[src/rtl/switch_debounce.sv]
// Two-bit slide-switch conditioner: 2-flop synchroniser plus independent per-bit stability counters.
// Latency: a held input change reaches sw_out DEBOUNCE_CYCLES+1 edges after it is first sampled.
// Backpressure: none, free-running every cycle. Optional macro CHG_PULSE_EN adds the chg_pulse strobe port.
module switch_debounce #(
  parameter int DEBOUNCE_CYCLES = 16,
  parameter int CNT_W           = 5
) (
  input  logic       clk,
  input  logic       rst,
  input  logic [0:1] sw_raw,
  output logic [0:1] sw_out,
  output logic       sw_valid
`ifdef CHG_PULSE_EN
  ,
  output logic [0:1] chg_pulse
`endif
);

  // Last counter value before a still-differing bit is accepted.
  localparam logic [CNT_W-1:0] CNT_LAST = CNT_W'(DEBOUNCE_CYCLES - 1);
  // Settle counter needs one extra bit: its terminal value DEBOUNCE_CYCLES+1 may equal 2^CNT_W.
  localparam logic [CNT_W:0]   SETTLE_LAST = (CNT_W + 1)'(DEBOUNCE_CYCLES + 1);

  logic [0:1]            sync0;
  logic [0:1]            sync1;
  logic [0:1][CNT_W-1:0] cnt;
  logic [0:1][CNT_W-1:0] cnt_nxt;
  logic [0:1]            out_nxt;
  logic [CNT_W:0]        settle_cnt;

  // Two-flop synchroniser; only sync1 feeds the debounce logic.
  always_ff @(posedge clk) begin
    if (rst) begin
      sync0 <= '0;
      sync1 <= '0;
    end else begin
      sync0 <= sw_raw;
      sync1 <= sync0;
    end
  end

  // Per-bit next state: count while sync1 differs from sw_out, accept on the last count, clear on bounce.
  always_comb begin
    out_nxt = sw_out;
    cnt_nxt = '0;
    for (int i = 0; i < 2; i++) begin
      if (sync1[i] != sw_out[i]) begin
        if (cnt[i] == CNT_LAST) begin
          out_nxt[i] = sync1[i];
        end else begin
          cnt_nxt[i] = cnt[i] + CNT_W'(1);
        end
      end
    end
  end

  // Debounce state register: output levels and per-bit stability counters.
  always_ff @(posedge clk) begin
    if (rst) begin
      sw_out <= '0;
      cnt    <= '0;
    end else begin
      sw_out <= out_nxt;
      cnt    <= cnt_nxt;
    end
  end

  // Post-reset settle timer; sw_valid rises once a full debounce window has elapsed, then sticks.
  always_ff @(posedge clk) begin
    if (rst) begin
      settle_cnt <= '0;
      sw_valid   <= 1'b0;
    end else if (!sw_valid) begin
      if (settle_cnt == SETTLE_LAST) begin
        sw_valid <= 1'b1;
      end else begin
        settle_cnt <= settle_cnt + (CNT_W + 1)'(1);
      end
    end
  end

`ifdef CHG_PULSE_EN
  // Change strobe aligned with the sw_out update; masked until valid so the settle update is silent.
  always_ff @(posedge clk) begin
    if (rst) begin
      chg_pulse <= '0;
    end else begin
      chg_pulse <= (out_nxt ^ sw_out) & {2{sw_valid}};
    end
  end
`endif

endmodule
[config.mk]
export PLATFORM = ihp-sg13g2
export DESIGN_NAME = switch_debounce
export DESIGN_NICKNAME = d
export VERILOG_FILES = /design/src/rtl/switch_debounce.sv
export SDC_FILE = /design/constraint.sdc
export NUM_CORES = 1
export LEC_CHECK = 0
export BUFFER_PORTS_ARGS = -buffer_cell sg13g2_buf_2
export CAP_MARGIN = 20
export CELL_PAD_IN_SITES_DETAIL_PLACEMENT = 0
export CELL_PAD_IN_SITES_GLOBAL_PLACEMENT = 2
export CORE_MARGIN = 20
export CORE_UTILIZATION = 44
export DETAILED_ROUTE_END_ITERATION = 10
export PLACE_DENSITY = 0.91
export REMOVE_ABC_BUFFERS = 1
export SLEW_MARGIN = 30
export SYNTH_ARGS = -nofsm -noshare
export SYNTH_HDL_FRONTEND = slang
export SYNTH_SLANG_ARGS = --single-unit
[constraint.sdc]
create_clock -name clk -period 2.4 [get_ports clk]
set_input_delay 0.12 -clock clk [delete_from_list [all_inputs] [get_ports clk]]
set_output_delay 0.12 -clock clk [all_outputs]
set_load 0.1 [all_outputs]
==> impl_metrics.env <==
export IMPL_reg2reg_to="settle_cnt[5]$_SDFFE_PP0P_"
export IMPL_reg2reg_depth=3
export IMPL_synth_cells=92
export IMPL_h_tree_depth=2
export IMPL_ys_seq_area_share_pct=61.4
export IMPL_grt_pass1_wl_um=3740
export IMPL_cts_root_buf="buf_2"
export IMPL_whs_endpoint="sync0[0]$_SDFF_PP0_"
export IMPL_cts_buffers_inserted=5
export IMPL_wl_metal2_um=1130
export IMPL_antenna_found_initial=0
export IMPL_clkPwrFrac_pct=18.0
export IMPL_pre_cts_ws_ns=1.52
export IMPL_period_share_pct=36.8
export IMPL_drtIter0Drc=19
export IMPL_whs_path_depth=2
export IMPL_cts_resized=0
export IMPL_reg2reg_slack_ns=1.52
export IMPL_rows=16
export IMPL_synth_warnings=1
export IMPL_drv_slew=0
export IMPL_crit_path_end_kind="flip-flop"
export IMPL_vias=602
export IMPL_final_fill_count=217
export IMPL_drc_errors=0
export IMPL_grt_setup_unrepaired="false"
export IMPL_postCtsSetupRepairBufs=0
export IMPL_worstReg2RegStart="sw_valid$_SDFF_PP0_"
export IMPL_switchingPower_mw=0.0939
export IMPL_start_kind="flip-flop"
export IMPL_worstHoldPathType="in -> reg"
export IMPL_synthesis_area_sq_um=1840
export IMPL_initial_core_util_pct=47.2
export IMPL_arrival_ns=0.97
export IMPL_ys_flop_type="dfrbpq_1"
export IMPL_path_max_fanout=5
export IMPL_max_cap_violations=0
export IMPL_postSynthRegisterBits=23
export IMPL_relSlewSlack_pct=90.8
export IMPL_seqPwrFrac_pct=78.7
export IMPL_globalplace_congestion=0.484
export IMPL_status="finished, final reports clean"
export IMPL_grt_pass1_vias=668
export IMPL_die_h_um=105
export IMPL_max_vdd_ir_drop_mv=1.75
export IMPL_setup_violations=0
export IMPL_timing_critical_path_max_delay_family="simple AND/OR/NAND/NOR gates"
export IMPL_totalWireLength_um=2170
export IMPL_dieArea_sq_um=10900
export IMPL_critPathRequiredTime_ns=2.49
export IMPL_area_growth_pct=14.8
export IMPL_comb_power_share_pct=3.3
export IMPL_intPower_mw=0.575
export IMPL_first_pass_iters=3
export IMPL_core_area_sq_um=3890
export IMPL_layout_min_cycle_time_ns=0.884
export IMPL_port_buffers=6
export IMPL_grt_max_degree=9
export IMPL_power_density_nw_per_um2=317
export IMPL_wl_metal4_um=0
export IMPL_antenna_cells=0
export IMPL_fin_tns_setup_ns=0
export IMPL_fin_skew_ns=0.00228
export IMPL_hp_start="sw_raw[0]"
export IMPL_grt_usage_pct=3.26
export IMPL_die_w_um=105
export IMPL_regArea_sq_um=1130
export IMPL_ys_top_cells_by_area="dfrbpq_1 (61%), xor2_1 (5.5%), nor2b_1 (5.4%), nor2_1 (5.1%), mux2_1 (4.0%)"
export IMPL_path_buf_inv=0
export IMPL_swShare_pct=14.0
export IMPL_hold_viol=0
export IMPL_place_hpwl_um=1600
export IMPL_clock_fmax_ghz=1.13
export IMPL_clockBufferDepth=2
export IMPL_io_pins=7
export IMPL_final_core_util_pct=54.2
export IMPL_critPathMaxStageDelay_ns=0.25
export IMPL_synth_top_cells_by_count="dfrbpq_1 (23), nor2_1 (13), nor2b_1 (11), nand2_1 (7), xor2_1 (7)"
export IMPL_cts_clk_slew_worst_paths_ns=0.07
export IMPL_dr_wl_metal3_um=1040
export IMPL_vias_per_cell=4.74
export IMPL_cts_hold_buf=0
export IMPL_multi_input_area_sq_um=679
export IMPL_tap_cells=0
export IMPL_clock_latency_ns=0.20
export IMPL_syn_avg_cell_area_sq_um=20.0
export IMPL_post_drt_wl_per_cell_um=17.1
export IMPL_cts_sinks=23
export IMPL_crit_cells=3
export IMPL_nets=132
export IMPL_synth_top_area_share_pct=61.4
export IMPL_crit_slowest_cell="nand3b_1"
export IMPL_yosysUniqueCellTypes=21
export IMPL_ant_nets=0
export IMPL_tightest_slew_ns=0.232
export IMPL_cp_cell_sequence="nand3b_1 -> nor3_2 -> mux2_1"
export IMPL_power_leakage_nw=119
export IMPL_grt_overflow=0
export IMPL_drv_fanout=0
export IMPL_synth_most_common_cell="dfrbpq_1"
export IMPL_setup_ws_ns=1.52
export IMPL_drive_gt1_share_pct=10.2
export IMPL_worstSetupPathType="reg -> reg"
export IMPL_synth_largest_area_cell="dfrbpq_1"
export IMPL_cts_tree="built"
-- cells in the final DEF, fill, tap and decap left out, drive strengths merged --
master and n:
nand3 2, or3 1, nand2b 2, xnor2 3, nor3 3, buf 13
nor2b 11, tiehi 23, mux2 4, nand2 7, nand4 2, and4 2
o21ai 2, nand3b 2, xor2 7, and3 1, a21oi 2, inv 4
dfrbpq 23, nor2 13
-- routing by layer --
metal	up-vias	track usage (%)	part of all wire [%]
Metal1	365	-	-
Metal3	0	5.56	48
Metal5	-	0	0
Metal2	237	7.77	52
Metal4	0	0	0
-- per-stage QoR --
stage / power [mW] / instances / hold slack (ns) / cell area (sq um)
2_1_floorplan: 0.551 / 113 / 0.173 / 1990
3_3_place_gp: 0.558 / 121 / 0.248 / 2060
3_5_place_dp: 0.558 / 121 / 0.255 / 2060
4_1_cts: 0.675 / 127 / 0.0611 / 2110
5_1_grt: 0.691 / 127 / 0.0505 / 2110
6_report: 0.669 / 127 / 0.0653 / 2110
-- sequential cells by signal, summed over array words and instances (netlist names) --
name        cells
cnt            10
sync1           2
sw_valid        1
sw_out          2
settle_cnt      6
sync0           2
-- how the worst max path moves through the flow --
stage / start / end / slack, ns
final: sw_valid$_SDFF_PP0_ / settle_cnt[5]$_SDFFE_PP0P_ / 1.52
after global routing: sw_valid$_SDFF_PP0_ / settle_cnt[5]$_SDFFE_PP0P_ / 1.47
after CTS: sw_valid$_SDFF_PP0_ / settle_cnt[5]$_SDFFE_PP0P_ / 1.52
after floorplan: sw_valid$_SDFF_PP0_ / settle_cnt[5]$_SDFFE_PP0P_ / 1.30
after global placement: sw_valid$_SDFF_PP0_ / settle_cnt[5]$_SDFFE_PP0P_ / 1.55
after detailed placement: sw_valid$_SDFF_PP0_ / settle_cnt[5]$_SDFFE_PP0P_ / 1.52
-- worst register-to-register path, stage by stage (launching register included) --
cell	delay, ns
dfrbpq_1	0.22
nand3b_1	0.25
nor3_2	0.13
mux2_1	0.17
-- layout make-up --
| class | instances | area share (%) |
|---|---|---|
| Tie cell | 23 | 7.92 |
| Inverter | 3 | 0.775 |
| Clock buffer | 5 | 2.15 |
| Multi-Input combinational cell | 64 | 32.2 |
| Timing Repair Buffer | 8 | 3.27 |
| Clock inverter | 1 | 0.258 |
| Sequential cell | 23 | 53.4 |
-- cells by family after synthesis --
kind of cell | count (synthesis) | synth area share [%]
buffers and inverters | 4 | 1.28
xor gates and xnor gates | 10 | 7.91
other | 1 | 0.395
AOI/OAI and AO/OA | 4 | 1.98
DFF | 23 | 61.4
muxes | 4 | 3.95
and+or+nand+nor | 46 | 23.1
-- power by group through the flow --
stage | clock network (mW) | logic [mW] | registers (mW)
floorplan | 0 | 0.0158 | 0.535
global placement | 0 | 0.0220 | 0.536
detailed placement | 0 | 0.0220 | 0.536
CTS | 0.127 | 0.0222 | 0.525
global route | 0.141 | 0.0254 | 0.525
finish | 0.121 | 0.0223 | 0.526
No activity file was read; power rests on OpenSTA's default activity.
